==> src/rtl/muldiv_pkg.sv <==
// Shared constants and types for the iterative HI/LO multiply/divide unit.
package muldiv_pkg;
  localparam int XLEN  = 32;
  localparam int ITERS = 32;
  localparam int CNT_W = $clog2(ITERS) + 1;

  typedef enum logic [1:0] {
    OP_MULT  = 2'b00,
    OP_MULTU = 2'b01,
    OP_DIV   = 2'b10,
    OP_DIVU  = 2'b11
  } op_e;

  typedef enum logic [1:0] {
    IDLE = 2'b00,
    RUN  = 2'b01,
    FIX  = 2'b10
  } state_e;
endpackage

==> src/rtl/muldiv_step.sv <==
// One radix-2 iteration: shift-add multiply or restoring divide on a 2*XLEN register.
module muldiv_step #(
  parameter int XLEN = muldiv_pkg::XLEN
) (
  input  logic [2*XLEN-1:0] acc,
  input  logic [XLEN-1:0]   operand,
  input  logic              is_div,
  output logic [2*XLEN-1:0] acc_next
);
  logic [XLEN:0] sum;
  logic [XLEN:0] top;
  logic [XLEN:0] diff;

  always_comb begin
    sum      = {1'b0, acc[2*XLEN-1:XLEN]} + {1'b0, operand};
    // Remainder after the left shift needs one extra bit before the compare.
    top      = acc[2*XLEN-1:XLEN-1];
    diff     = top - {1'b0, operand};
    acc_next = acc;
    if (is_div) begin
      if (top >= {1'b0, operand}) acc_next = {diff[XLEN-1:0], acc[XLEN-2:0], 1'b1};
      else                        acc_next = {acc[2*XLEN-2:0], 1'b0};
    end else if (acc[0]) begin
      acc_next = {sum, acc[XLEN-1:1]};
    end else begin
      acc_next = {1'b0, acc[2*XLEN-1:1]};
    end
  end
endmodule

==> src/rtl/muldiv_unit.sv <==
// MIPS Execute-stage multiply/divide sequencer: 32 iterations plus a sign-fix cycle into HI/LO.
module muldiv_unit #(
  parameter int XLEN = muldiv_pkg::XLEN
) (
  input  logic            clk,
  input  logic            rst_n,
  input  logic            start,
  input  logic [1:0]      op,
  input  logic [XLEN-1:0] rs_val,
  input  logic [XLEN-1:0] rt_val,
  input  logic            flush,
  input  logic            hilo_rd,
  output logic            busy,
  output logic            done,
  output logic            stall,
  output logic [XLEN-1:0] hi,
  output logic [XLEN-1:0] lo
);
  import muldiv_pkg::*;

  state_e                state;
  op_e                   op_q;
  logic                  sign_a;
  logic                  sign_b;
  logic                  div_zero;
  logic [CNT_W-1:0]      cnt;
  logic [2*XLEN-1:0]     acc;
  logic [XLEN-1:0]       operand;
  logic [2*XLEN-1:0]     acc_next;
  logic                  is_div;
  logic                  op_signed;
  logic                  accept;
  logic [XLEN-1:0]       mag_a;
  logic [XLEN-1:0]       mag_b;
  logic [XLEN-1:0]       res_hi;
  logic [XLEN-1:0]       res_lo;

  function automatic logic [XLEN-1:0] magnitude(input logic [XLEN-1:0] v, input logic take_abs);
    return (take_abs && v[XLEN-1]) ? (~v + 1'b1) : v;
  endfunction

  function automatic logic [2*XLEN-1:0] negate_if(input logic [2*XLEN-1:0] v, input logic neg);
    return neg ? (~v + 1'b1) : v;
  endfunction

  assign op_signed = ~op[0];
  assign is_div    = op_q[1];
  assign accept    = (state == IDLE) && start && !flush;
  assign mag_a     = magnitude(rs_val, op_signed);
  assign mag_b     = magnitude(rt_val, op_signed);
  assign busy      = (state != IDLE);
  assign stall     = busy & (start | hilo_rd);

  muldiv_step #(.XLEN(XLEN)) u_step (
    .acc      (acc),
    .operand  (operand),
    .is_div   (is_div),
    .acc_next (acc_next)
  );

  // Sign correction; a zero divisor keeps the all-ones quotient untouched.
  always_comb begin
    logic [2*XLEN-1:0] prod;
    logic [2*XLEN-1:0] quo;
    logic [2*XLEN-1:0] rem;
    prod   = negate_if(acc, sign_a ^ sign_b);
    quo    = negate_if({{XLEN{1'b0}}, acc[XLEN-1:0]}, (sign_a ^ sign_b) && !div_zero);
    rem    = negate_if({{XLEN{1'b0}}, acc[2*XLEN-1:XLEN]}, sign_a);
    res_hi = is_div ? rem[XLEN-1:0] : prod[2*XLEN-1:XLEN];
    res_lo = is_div ? quo[XLEN-1:0] : prod[XLEN-1:0];
  end

  always_ff @(posedge clk or negedge rst_n) begin
    if (!rst_n) begin
      state    <= IDLE;
      op_q     <= OP_MULT;
      sign_a   <= 1'b0;
      sign_b   <= 1'b0;
      div_zero <= 1'b0;
      cnt      <= '0;
      hi       <= '0;
      lo       <= '0;
      done     <= 1'b0;
    end else begin
      done <= 1'b0;
      case (state)
        IDLE: begin
          if (accept) begin
            op_q     <= op_e'(op);
            sign_a   <= op_signed & rs_val[XLEN-1];
            sign_b   <= op_signed & rt_val[XLEN-1];
            div_zero <= (rt_val == '0);
            cnt      <= '0;
            state    <= RUN;
          end
        end
        RUN: begin
          if (flush)                         state <= IDLE;
          else if (cnt == CNT_W'(ITERS))     state <= FIX;
          else                               cnt   <= cnt + 1'b1;
        end
        FIX: begin
          if (!flush) begin
            hi   <= res_hi;
            lo   <= res_lo;
            done <= 1'b1;
          end
          state <= IDLE;
        end
        default: state <= IDLE;
      endcase
    end
  end

  // Datapath registers carry no reset; the FSM decides when they are meaningful.
  always_ff @(posedge clk) begin
    if (accept) begin
      operand <= op[1] ? mag_b : mag_a;
      acc     <= {{XLEN{1'b0}}, (op[1] ? mag_a : mag_b)};
    end else if (state == RUN && cnt != CNT_W'(ITERS)) begin
      acc <= acc_next;
    end
  end
endmodule

==> config.mk <==
export PLATFORM = ihp-sg13g2
export DESIGN_NAME = muldiv_unit
export DESIGN_NICKNAME = d
export VERILOG_FILES = /design/src/rtl/muldiv_pkg.sv /design/src/rtl/muldiv_step.sv /design/src/rtl/muldiv_unit.sv
export SDC_FILE = /design/constraint.sdc
export NUM_CORES = 1
export LEC_CHECK = 0
export ABC_CLOCK_PERIOD_IN_PS = 2900
export BUFFER_PORTS_ARGS = -buffer_cell sg13g2_buf_1
export CAP_MARGIN = 30
export CORE_MARGIN = 20
export CORE_UTILIZATION = 49
export DETAILED_ROUTE_END_ITERATION = 12
export GPL_ROUTABILITY_DRIVEN = 0
export HOLD_SLACK_MARGIN = 0.03
export MAX_ROUTING_LAYER = Metal4
export PLACE_DENSITY = 0.68
export SLEW_MARGIN = 20
export SYNTH_ARGS = -nofsm -noshare
export SYNTH_HDL_FRONTEND = slang
export SYNTH_SLANG_ARGS = --single-unit
==> constraint.sdc <==
create_clock -name clk -period 2.9 [get_ports clk]
set_input_delay 0.145 -clock clk [delete_from_list [all_inputs] [get_ports clk]]
set_output_delay 0.145 -clock clk [all_outputs]
set_load 0.01 [all_outputs]
**Yosys cells after proc, flatten, opt, wreduce, memory -nomap -nowiden**

Cells that the tools add are included.

- Word-level logic and storage cells: 82
- Flip-flop bits (word level): 174
- Input bits: 71
- Output and inout port bits: 67

- Mux-type cells: 24
- Bitwise gates (word level): 12
- Equality and inequality tests: 8
- Reductions and logical operators: 17
- $lt $le $gt $ge: 1
- Add/subtract/negate cells: 8

Operators with widths:

| cell | count |
|---|---|
| two-way mux 32 bit | 10 |
| two-way mux 64 bit | 4 |
| adder 32 x 1 -> 32 bit (second input constant) | 4 |
| inverter 32 bit | 4 |
| adder 64 x 1 -> 64 bit (second input constant) | 1 |
| inverter 64 bit | 1 |
| adder 32 x 32 -> 33 bit | 1 |
| >= comparator 33 x 32 -> 1 bit | 1 |
| zero test 32 bit | 1 |
| subtractor 32 bit | 1 |
| two-way mux 6 bit | 3 |
| one-hot mux 6 bit (2 select lines) | 1 |
| adder 6 x 1 -> 6 bit (second input constant) | 1 |
| equality test 6 bit (second input constant) | 1 |
| logical AND 1 bit | 6 |
| two-way mux 2 bit | 3 |
| != test 2 bit (second input constant) | 3 |
| != test 6 bit (second input constant) | 1 |
| AND reduction 2 bit | 3 |
| nonzero test 2 bit | 3 |
| one-hot mux 2 bit (2 select lines) | 1 |
| AND reduction 4 bit | 1 |
| bitwise AND 1 bit | 3 |
| != test 3 bit (second input constant) | 1 |
| other kinds (8) | 11 |

**Depth between registers and ports, before layout**

Gate-level depths: netlist (run 1).

- Depth in word-level cells: 5
- Depth in mapped cells: 18
- Mapped depth without buffers: 12

**By module**

A second synthesis (run 1) with hierarchy kept.

- Cells, all modules: 2119
- Area total of the unflattened synthesis: 28121.4 µm²

By module, submodules not included:

| module | instances | sequential area each (µm²) | cells each | area an instance (µm²) |
|---|---|---|---|---|
| muldiv_unit | 1 | 8475.1 | 1318 | 19722.8 |
| muldiv_step | 1 | 0.0 | 801 | 8398.6 |

**Worst setup path before layout (run 1)**

No wires, ideal clock.

- Path kind: reg-to-reg
- Start point: reg operand[0]
- End point: reg acc[60]
- Required time: 2769 ps
- Clock period less this slack: 2293 ps
- Library setup time: 131 ps
- Cell stages (with the launch flop): 17
- Arrival: 2162 ps
- Path buffers: 4
- Path slack: 607 ps
- Cells stage by stage: dfrbpq_1 > buf_8 > nor2b_2 > a221oi_1 > a221oi_1 > buf_4 > or4_1 > a221oi_1 > o21ai_1 > and3_1 > buf_4 > a221oi_1 > buf_4 > nor2_2 > or4_1 > mux2_1 > nand4_1

- Longest elaborated chain between the ends: 3
- Elaborated cells on any way between the ends: 6
- Classes of those cells: 2 x add/sub; 1 x order compare; 3 x mux

Ends and longest elaborated chain:

| element | RTL line | RTL |
|---|---|---|
| start: declaration | muldiv_unit.sv:28 | `logic [XLEN-1:0] operand;` |
| start signal: assignment | muldiv_unit.sv:118 | `operand <= op[1] ? mag_b : mag_a;` |
| adder 32 x 32 -> 33 bit, or another cell as far along | muldiv_step.sv:15 | `sum = {1'b0, acc[2*XLEN-1:XLEN]} + {1'b0, operand};` |
| two-way mux 64 bit (on tied branches) | muldiv_step.sv:23, muldiv_step.sv:21 |  |
| two-way mux 64 bit * | muldiv_step.sv:20 | `if (is_div) begin` |
| end signal: assignment | muldiv_unit.sv:119 | `acc <= {{XLEN{1'b0}}, (op[1] ? mag_a : mag_b)};` |
| end signal: assignment | muldiv_unit.sv:121 | `acc <= acc_next;` |
| end: declaration | muldiv_unit.sv:27 | `logic [2*XLEN-1:0] acc;` |

Every way passes the cells marked *; elsewhere a longest branch is shown, timed or not.
A chain may end at the register's enable or synchronous reset.

**Worst setup path in the final report (run 1)**

- Start point: reg operand[0]
- End point: reg acc[50]

Same word-level chain as after synthesis.

==> results of run 1 <==
-- cell type report --
cell class                      instances  share of cell area, %
Inverter                               88                   1.56
Sequential cell                       173                   27.6
Clock inverter                         13                  0.231
Tie cell                               96                   2.27
Timing Repair Buffer                  348                   8.32
Clock buffer                           49                   4.90
Multi-Input combinational cell       1727                   55.1
-- metal layers --
layer   part of all wire (%)  wire length, µm  global-route usage, %
Metal2                    49            33800                   27.5
Metal3                    46            32100                   19.1
Metal5                     0                0                      -
Metal4                   5.2             3590                  0.215
-- worst max path at each step --
| stage | start | endpoint | slack [ns] |
|---|---|---|---|
| floorplan | operand[0] | acc[60] | 0.61 |
| finish | operand[0] | acc[50] | 0.06 |
| global route | operand[0] | acc[54] | -0.03 |
| CTS | operand[0] | acc[32] | 0.13 |
| detailed placement | operand[0] | acc[32] | 0.15 |
| global placement | operand[0] | acc[32] | 0.22 |
-- kinds of logic after synthesis --
kind of cell / count (synthesis)
and+or+nand+nor: 902
AOI/OAI and AO/OA: 573
buffers and inverters: 351
xor gates and xnor gates: 232
DFF: 173
muxes: 20
other: 1
-- sequential cells by signal (all words and copies together) (netlist names), 2 cells and up --
register  flops
state         2
operand      32
cnt           6
lo           32
hi           32
acc          64
-- power breakdown --
group | switching [mW] | total [mW] | internal, mW
clock | 0.867 | 2.52 | 1.65
sequential | 0.463 | 4.24 | 3.78
combinational | 2.95 | 4.87 | 1.92
-- what timing repair did --
action | 4_1_cts | 5_1_grt
hold buffers | 1 | 0
endpoints found under the setup margin | 0 | 20
resized for setup | 0 | 1
endpoints found under the hold margin | 2 | 0
setup buffers | 0 | 7
-- Yosys cell counts --
library cell  number
tiehi              1
or3_1              9
xnor2_1          173
o21ai_1          310
nor3_2             2
nor2b_2            2
nand2_1          316
buf_2             43
nand2_2            2
nor4_2             8
or4_1              7
a21oi_1          161
nand3b_1          12
nand2b_1          45
nor3_1            56
and2_1            43
a22oi_1           45
or2_1             29
buf_8              9
inv_1             88
dfrbpq_1         173
and4_1             4
buf_1            194
xor2_1            59
a221oi_1          28
a21oi_2            4
nand3_1           48
and3_1            15
buf_16             1
buf_4             16
nor2_1           208
nor4_1            24
nand4_1           20
mux2_1            20
nor2_2             2
a21o_1            25
nor2b_1           50
-- worst reg2reg max path, stage delays in order, from the launching register on --
cell	delay, ns
dfrbpq_1	0.22
nor2b_2	0.13
a221oi_1	0.18
a221oi_1	0.22
or4_1	0.28
a221oi_1	0.31
o21ai_1	0.18
a21o_1	0.16
a221oi_1	0.28
buf_1	0.14
buf_1	0.18
o21ai_1	0.12
xnor2_1	0.12
mux2_1	0.13
o21ai_1	0.07
-- through the flow --
stage,instances,util (%),setup slack [ns]
2_1_floorplan,2347,-,0.607
5_1_grt,2494,54.7,-0.0269
6_report,2494,54.7,0.0598
4_1_cts,2487,54.6,0.134
3_5_place_dp,2424,51.7,0.147
3_3_place_gp,2424,51.7,0.223
==> impl_metrics.json, run 1 <==
{
  "cts_root_buf": "buf_8",
  "skew_ns": 0.0159,
  "ff2ff_path_depth": 14,
  "antenna_found_initial": 0,
  "whs_ns": 0.0730,
  "synth-simple-area-share_pct": 27.1,
  "hold_path_class": "in2reg",
  "cp.depth": 14,
  "drc": 0,
  "synth_compound_area_share_pct": 19.7,
  "violations": "fanout limit",
  "vias": 15800,
  "gr-total-overflow": 0,
  "crit_chain": "nor2b_2 > a221oi_1 > a221oi_1 > or4_1 > a221oi_1 > o21ai_1 > a21o_1 > a221oi_1 > buf_1 > buf_1 > o21ai_1 > xnor2_1 > mux2_1 > o21ai_1",
  "yosys-mux-area-fraction_pct": 1.29,
  "wire_per_inst_um": 27.9,
  "end_kind": "register",
  "cts_tree": "built",
  "grt_pass1_wl_mm": 105,
  "top_level_ports": 138,
  "synth_xor_area_share_pct": 12.0,
  "vdd_drop_max_uv": 9380,
  "r2r_slack_ns": 0.06,
  "finalMaxSlewViolations": 0,
  "leakage_nw": 1710,
  "syn2layout_area_growth_pct": 8.98,
  "viasPerCell": 6.34,
  "placed_area_um2": 29000,
  "synth-seq-area-share_pct": 30.1,
  "synth_top_cell_area_share_pct": 30.1,
  "htreeDepth": 5,
  "multi_input_area_um2": 16900,
  "rows": 62,
  "drive_above_1_share_pct": 3.17,
  "maxCapViolations": 0,
  "hpwl_mm": 56.4,
  "reg2reg_from": "operand[0]",
  "stdcell_area_um2": 30700,
  "synth_comb_area_leader": "simple AND/OR/NAND/NOR gates",
  "worstMarginPinSlew_ns": 0.689,
  "clk_latency_ns": 0.38,
  "dr.pass1.iters": 5,
  "die_width_um": 280,
  "syn_inst": 2252,
  "power_per_cell_area_nw_per_um2": 379,
  "slowest_delay_ns": 0.31,
  "period_needed_ns": 2.84,
  "cp_slowest_cell": "a221oi_1",
  "synth_area_leaders": "dfrbpq_1 (30%), o21ai_1 (10%), xnor2_1 (8.9%), nand2_1 (8.1%), nor2_1 (5.4%)",
  "synth.largest_area_cell": "dfrbpq_1",
  "crit_arrival_ns": 3.09,
  "grt_pass1_vias": 15500,
  "hold_violations": 0,
  "track_usage_pct": 15.9,
  "final_nets": 2554,
  "die_h_um": 280,
  "min-delay-start": "rt_val[0]",
  "synth_cell_type_count": 37,
  "start_util_pct": 50.2,
  "power_mw": 11.6,
  "drv_fanout": 1,
  "cp_top_family": "compound AO/OA/AOI/OAI gates",
  "clockBufferDepth": 3,
  "slew_headroom_pct": 72.5,
  "syn_avg_cell_area_um2": 12.5,
  "critPathKind": "reg2reg",
  "ys_warn_count": 1,
  "fill_cells": 3357,
  "clkTransAtPathRegs_ns": 0.03,
  "final_cell_mix": "buf_1 (337), nand2_1 (316), o21ai_1 (310)",
  "whs_endpoint": "operand[0]",
  "max_freq_ghz": 0.352,
  "startpoint_type": "register",
  "io_buffer_count": 137,
  "nWellTaps": 0,
  "wirelength_mm": 69.6,
  "n_antenna_cell": 0,
  "crit_path_frequent_cell": "a221oi_1",
  "setup_viol": 0,
  "finalCritPeriodShare_pct": 97.9,
  "regArea_um2": 8480,
  "dieArea_um2": 78200,
  "final_common_cell": "buf_1",
  "crit_buf_inv": 2,
  "drtIter0Drc": 1219,
  "worstPathMaxFanout": 7,
  "clock-sinks": 173,
  "grt_max_degree": 17,
  "ys_seq_elements": 173,
  "run_status": "finished, violations left",
  "postRouteAntennaNets": 0,
  "design.core.area_um2": 56100,
  "worstPathRequired_ns": 3.15,
  "cts_buffers": 49,
  "syn_area_um2": 28200,
  "whs_path_depth": 3,
  "tns_ns": 0,
  "r2r_end": "acc[50]"
}
(Power assumes the default switching activity.)
==> inputs of run 2 (changes only) <==
Settings changed: MAX_ROUTING_LAYER Metal4 to default.
==> run 2 against run 1 <==
Critical endpoint is now acc[61]. Sequential share of layout area is the same. Count of clock-buffer cells in the layout unchanged. Clock power is essentially flat. Sequential power is essentially flat. Core utilization stayed put. The run still ends with fanout limit unresolved. Largest power group unchanged. Wire length decreased by 0.10%.
==> impl_metrics.json, run 2 (same netlist as run 1, synthesis figures left out) <==
{
  "run_status": "finished, violations left",
  "violations": "fanout limit",
  "finalMaxSlewViolations": 0,
  "fill_cells": 3357,
  "startpoint_type": "register",
  "top_level_ports": 138,
  "drc": 0,
  "antenna_found_initial": 0,
  "die_h_um": 280,
  "io_buffer_count": 137,
  "cts_root_buf": "buf_8",
  "swShare_pct": 36.8,
  "worstPathRequired_ns": 3.16,
  "vdd_drop_max_uv": 9240,
  "wirelength_mm": 69.5,
  "end_kind": "register",
  "worstPathMaxFanout": 7,
  "switchingPower_mw": 4.27,
  "pwr-share-clk_pct": 21.7,
  "internal_power_mw": 7.35,
  "n_antenna_cell": 0,
  "seqPwrFrac_pct": 36.5,
  "cp_slowest_cell": "a221oi_1",
  "hold_path_class": "in2reg",
  "clk_latency_ns": 0.38,
  "grt_pass1_vias": 15400,
  "hold_violations": 0,
  "htreeDepth": 5,
  "power_per_cell_area_nw_per_um2": 379,
  "wire_per_inst_um": 27.9,
  "design.core.area_um2": 56100,
  "viasPerCell": 6.33,
  "whs_ns": 0.0700,
  "crit_path_frequent_cell": "a221oi_1",
  "clock-sinks": 173,
  "setup_viol": 0,
  "nWellTaps": 0,
  "hpwl_mm": 56.4,
  "drtIter0Drc": 1148,
  "clockBufferDepth": 3,
  "clkTransAtPathRegs_ns": 0.03,
  "postRouteAntennaNets": 0,
  "die_width_um": 280,
  "track_usage_pct": 11.5,
  "final_cell_mix": "buf_1 (337), nand2_1 (316), o21ai_1 (310)",
  "timing.final.ws_setup_ns": 0.0991,
  "regMostFlops": "acc",
  "drv_fanout": 1,
  "leakage_nw": 1710,
  "cts_tree": "built",
  "rows": 62,
  "final_common_cell": "buf_1",
  "max_freq_ghz": 0.357,
  "largest_reg_flops": 64,
  "start_util_pct": 50.2,
  "gr-total-overflow": 0,
  "crit_chain": "nor2b_2 > a221oi_1 > a221oi_1 > or4_1 > a221oi_1 > o21ai_1 > a21o_1 > a221oi_1 > buf_1 > buf_1 > o21ai_1 > xnor2_1 > a221oi_1 > o21ai_1",
  "place_ws_ns": 0.147,
  "syn2layout_area_growth_pct": 8.98,
  "dieArea_um2": 78200,
  "critPathKind": "reg2reg",
  "final_nets": 2554,
  "stdcell_area_um2": 30700,
  "slew_headroom_pct": 73.7,
  "vias": 15800,
  "drive_above_1_share_pct": 3.17,
  "period_needed_ns": 2.80,
  "skew_ns": 0.0155,
  "cts_buffers": 49,
  "grt_max_degree": 17,
  "worstMarginPinSlew_ns": 0.660,
  "slowest_delay_ns": 0.32,
  "finalCritPeriodShare_pct": 96.6,
  "p_comb_share_pct": 41.8,
  "maxCapViolations": 0,
  "dr.pass1.iters": 5,
  "grt_pass1_wl_mm": 105,
  "placed_area_um2": 29000,
  "crit_arrival_ns": 3.06
}
[run 2: cell counts in the layout (fill, tap and decap cells not counted)]
Identical to the previous run, type by type.
[run 2: through the flow]
stage	cells	power (mW)	util, %	TNS (ns)
after floorplan	2347	8.05	-	0
after CTS	2487	11.5	54.6	0
final	2494	11.6	54.7	0
after detailed placement	2424	8.96	51.7	0
after global placement	2424	8.87	51.7	0
after global routing	2494	12.2	54.7	-0.0649
[run 2: path summary, 6_finish.rpt]
kind	from	end	slack [ns]	cells after the start
max	operand[0]	acc[61]	0.1	14
min	rt_val[0]	operand[0]	0.07	3
max reg2reg	operand[0]	acc[61]	0.1	14
min reg2reg	lo[27]	lo[27]	0.28	2
max in group asynchronous	rst_n	hi[2]	2.02	3
min in group asynchronous	rst_n	lo[4]	0.22	1
[run 2: final cells by class]
class	instances	area, µm²	share of cell area (%)
Clock inverter	13	70.8	0.231
Clock buffer	49	1500	4.90
Tie cell	96	697	2.27
Timing Repair Buffer	348	2550	8.32
Inverter	88	479	1.56
Sequential cell	173	8480	27.6
Multi-Input combinational cell	1727	16900	55.1
[run 2: per-layer routing]
layer,global-route usage (%),part of all wire [%],wire length (µm)
Metal2,27.5,49,33700
Metal3,19.1,46,32100
Metal4,0.226,5.2,3610
Metal5,0,0.063,44
[run 2: critical path: cells and delay by family (launching register included)]
family / cells / cell delay [ns]
xor gates and xnor gates: 1 / 0.11
buffers and inverters: 2 / 0.31
DFF: 1 / 0.22
AOI/OAI and AO/OA: 9 / 1.63
and+or+nand+nor: 2 / 0.41
[run 2: power groups by stage]
stage | combinational [mW] | clock [mW] | sequential [mW]
3_3_place_gp | 4.62 | 0 | 4.25
5_1_grt | 5.33 | 2.63 | 4.29
4_1_cts | 4.73 | 2.52 | 4.23
2_1_floorplan | 4.20 | 0 | 3.85
6_report | 4.86 | 2.52 | 4.24
3_5_place_dp | 4.70 | 0 | 4.26
[run 2: what timing repair did]
action,in CTS,in global routing
hold buffers,1,0
setup endpoints to repair,0,21
gates resized for setup,0,1
setup buffers,0,7
hold endpoints to repair,2,0
==> inputs of run 3 (changes only) <==
Settings changed: CORE_MARGIN 20 to 30.
==> run 3 against run 2 <==
Combinational power increased by 1%. First-iteration DRC count fell by 3.9%. Critical path type unchanged. Wire length is 2.3% higher. Sequential share of layout area is 0.059 points lower. Final cell count increased by 0.36%. Largest power group unchanged. Worst setup slack better by 0.10 ns. Critical endpoint is now acc[62]. Flip-flop and latch count is the same. Register-to-register slack improved by 0.10 ns. The run still ends with fanout limit unresolved. Power about the same. Worst hold slack worse by 0.011 ns.
==> impl_metrics.json, run 3 (same netlist as run 1, synthesis figures left out) <==
{
  "worstPathRequired_ns": 3.13,
  "min-delay-start": "rt_val[31]",
  "start_util_pct": 49.5,
  "fill_cells": 3412,
  "cts_tree": "built",
  "switchingPower_mw": 4.28,
  "drc": 0,
  "clock-sinks": 173,
  "drive_above_1_share_pct": 3.04,
  "leakage_nw": 1760,
  "use_metal2_pct": 24.6,
  "rsz0062_at_grt": "no",
  "dieArea_um2": 89800,
  "die_width_um": 300,
  "top_level_ports": 138,
  "grt_max_degree": 17,
  "skew_ns": 0.00866,
  "placed_area_um2": 29100,
  "rows": 63,
  "design.core.area_um2": 56900,
  "busiest_layer": "Metal2",
  "die_h_um": 300,
  "end_kind": "register",
  "drv_fanout": 1,
  "worstPathMaxFanout": 7,
  "r2r_end": "acc[62]",
  "postRouteAntennaNets": 0,
  "internal_power_mw": 7.34,
  "final_common_cell": "buf_1",
  "io_buffer_count": 137,
  "clk_latency_ns": 0.38,
  "startpoint_type": "register",
  "critPathKind": "reg2reg",
  "reg2reg_from": "acc[37]",
  "regMostFlops": "acc",
  "wire_per_inst_um": 28.4,
  "grt_pass1_vias": 15200,
  "htreeDepth": 5,
  "whs_path_depth": 3,
  "violations": "fanout limit",
  "period_needed_ns": 2.70,
  "max_freq_ghz": 0.370,
  "antenna_found_initial": 0,
  "viasPerCell": 6.31,
  "n_antenna_cell": 0,
  "finalCritPeriodShare_pct": 93.1,
  "nWellTaps": 0,
  "track_usage_pct": 10.1,
  "final_cell_mix": "buf_1 (350), nand2_1 (316), o21ai_1 (310)",
  "r2r_slack_ns": 0.20,
  "setup_viol": 0,
  "crit_arrival_ns": 2.93,
  "vdd_drop_max_uv": 17900,
  "drtIter0Drc": 1103,
  "seqPwrFrac_pct": 36.0,
  "dr.pass1.iters": 5,
  "slew_headroom_pct": 72.4,
  "final_nets": 2563,
  "power_mw": 11.6,
  "grt_pass1_wl_mm": 107,
  "power_per_cell_area_nw_per_um2": 378,
  "swShare_pct": 36.8,
  "hold_path_class": "in2reg",
  "grt_use_metal3_pct": 16.3,
  "gr-total-overflow": 0,
  "stdcell_area_um2": 30800,
  "tns_ns": 0,
  "worstMarginPinSlew_ns": 0.692,
  "ff2ff_path_depth": 14,
  "cts_root_buf": "buf_8",
  "p_comb_share_pct": 42.2,
  "whs_endpoint": "div_zero",
  "run_status": "finished, violations left",
  "vias": 15800,
  "clkTransAtPathRegs_ns": 0.03,
  "finalMaxSlewViolations": 0,
  "wirelength_mm": 71.1,
  "pwr-share-clk_pct": 21.7,
  "largest_reg_flops": 64,
  "syn2layout_area_growth_pct": 9.21,
  "whs_ns": 0.0590,
  "maxCapViolations": 0,
  "hold_violations": 0,
  "metal4_usage_pct": 0.417,
  "clockBufferDepth": 3,
  "cts_buffers": 49,
  "hpwl_mm": 57.8
}
## run 3: cell types whose count changed in the layout (fill, tap and decap cells not counted)
cell   delta
buf_4     +1
buf_1    +13
or2_1     -1
buf_2     -5
or2_2     +1
## run 3: final cells by class
type	instances	area, µm²	area share (%)
multi-input cells	1727	16900	55.0
clock inverters	13	70.8	0.230
tie cells	96	697	2.27
flip-flops and latches	173	8480	27.6
repair buffers	357	2620	8.51
clock buffers	49	1500	4.89
inverters	88	479	1.56
## run 3: what timing repair did
action	in CTS	in global routing
gates resized for setup	0	1
endpoints found under the setup margin	0	20
setup buffers	0	4
hold endpoints to repair	2	0
hold buffers	1	0
## run 3: metrics by stage
step                      worst slack, ns  util, %  instances
final                               0.200     54.0       2503
after CTS                          0.0647     54.0       2499
after global routing              0.00462     54.0       2503
after detailed placement           0.0809     51.2       2436
after floorplan                     0.607        -       2347
after global placement              0.180     51.2       2436
## run 3: metal layers
layer   share of wire [%]  vias up  wire [µm]
Metal1                  -     8009          -
Metal2                 49     7152      35000
Metal3                 44      619      31500
Metal4                6.2       22       4410
Metal5               0.27        -        192
## run 3: power groups by stage
| stage | clock network [mW] | logic, mW | registers, mW |
|---|---|---|---|
| finish | 2.52 | 4.91 | 4.19 |
| global route | 2.65 | 5.38 | 4.24 |
| floorplan | 0 | 4.20 | 3.85 |
| detailed placement | 0 | 4.78 | 4.21 |
| global placement | 0 | 4.70 | 4.20 |
| CTS | 2.54 | 4.81 | 4.18 |
## run 3: worst max path at each step
| stage | to | cells past startpoint | from | slack (ns) |
|---|---|---|---|---|
| finish | acc[62] | 14 | acc[37] | 0.20 |
| global route | acc[62] | 14 | acc[37] | 0.005 |
| CTS | acc[34] | 14 | operand[0] | 0.06 |
| detailed placement | acc[34] | 14 | operand[0] | 0.08 |
| global placement | acc[35] | 14 | operand[0] | 0.18 |
| floorplan | acc[60] | 16 | operand[0] | 0.61 |
## run 3: critical path, cell delays in order (launching register included)
cell and delay (ns):
dfrbpq_1 0.20, buf_1 0.18, nand2_1 0.17, a221oi_1 0.25, o21ai_1 0.13, nor3_1 0.26
o21ai_1 0.15, a22oi_1 0.22, buf_1 0.17, nand3_1 0.13, nand4_1 0.14, a21oi_2 0.11
nor4_1 0.21, nor4_2 0.07, a221oi_1 0.15
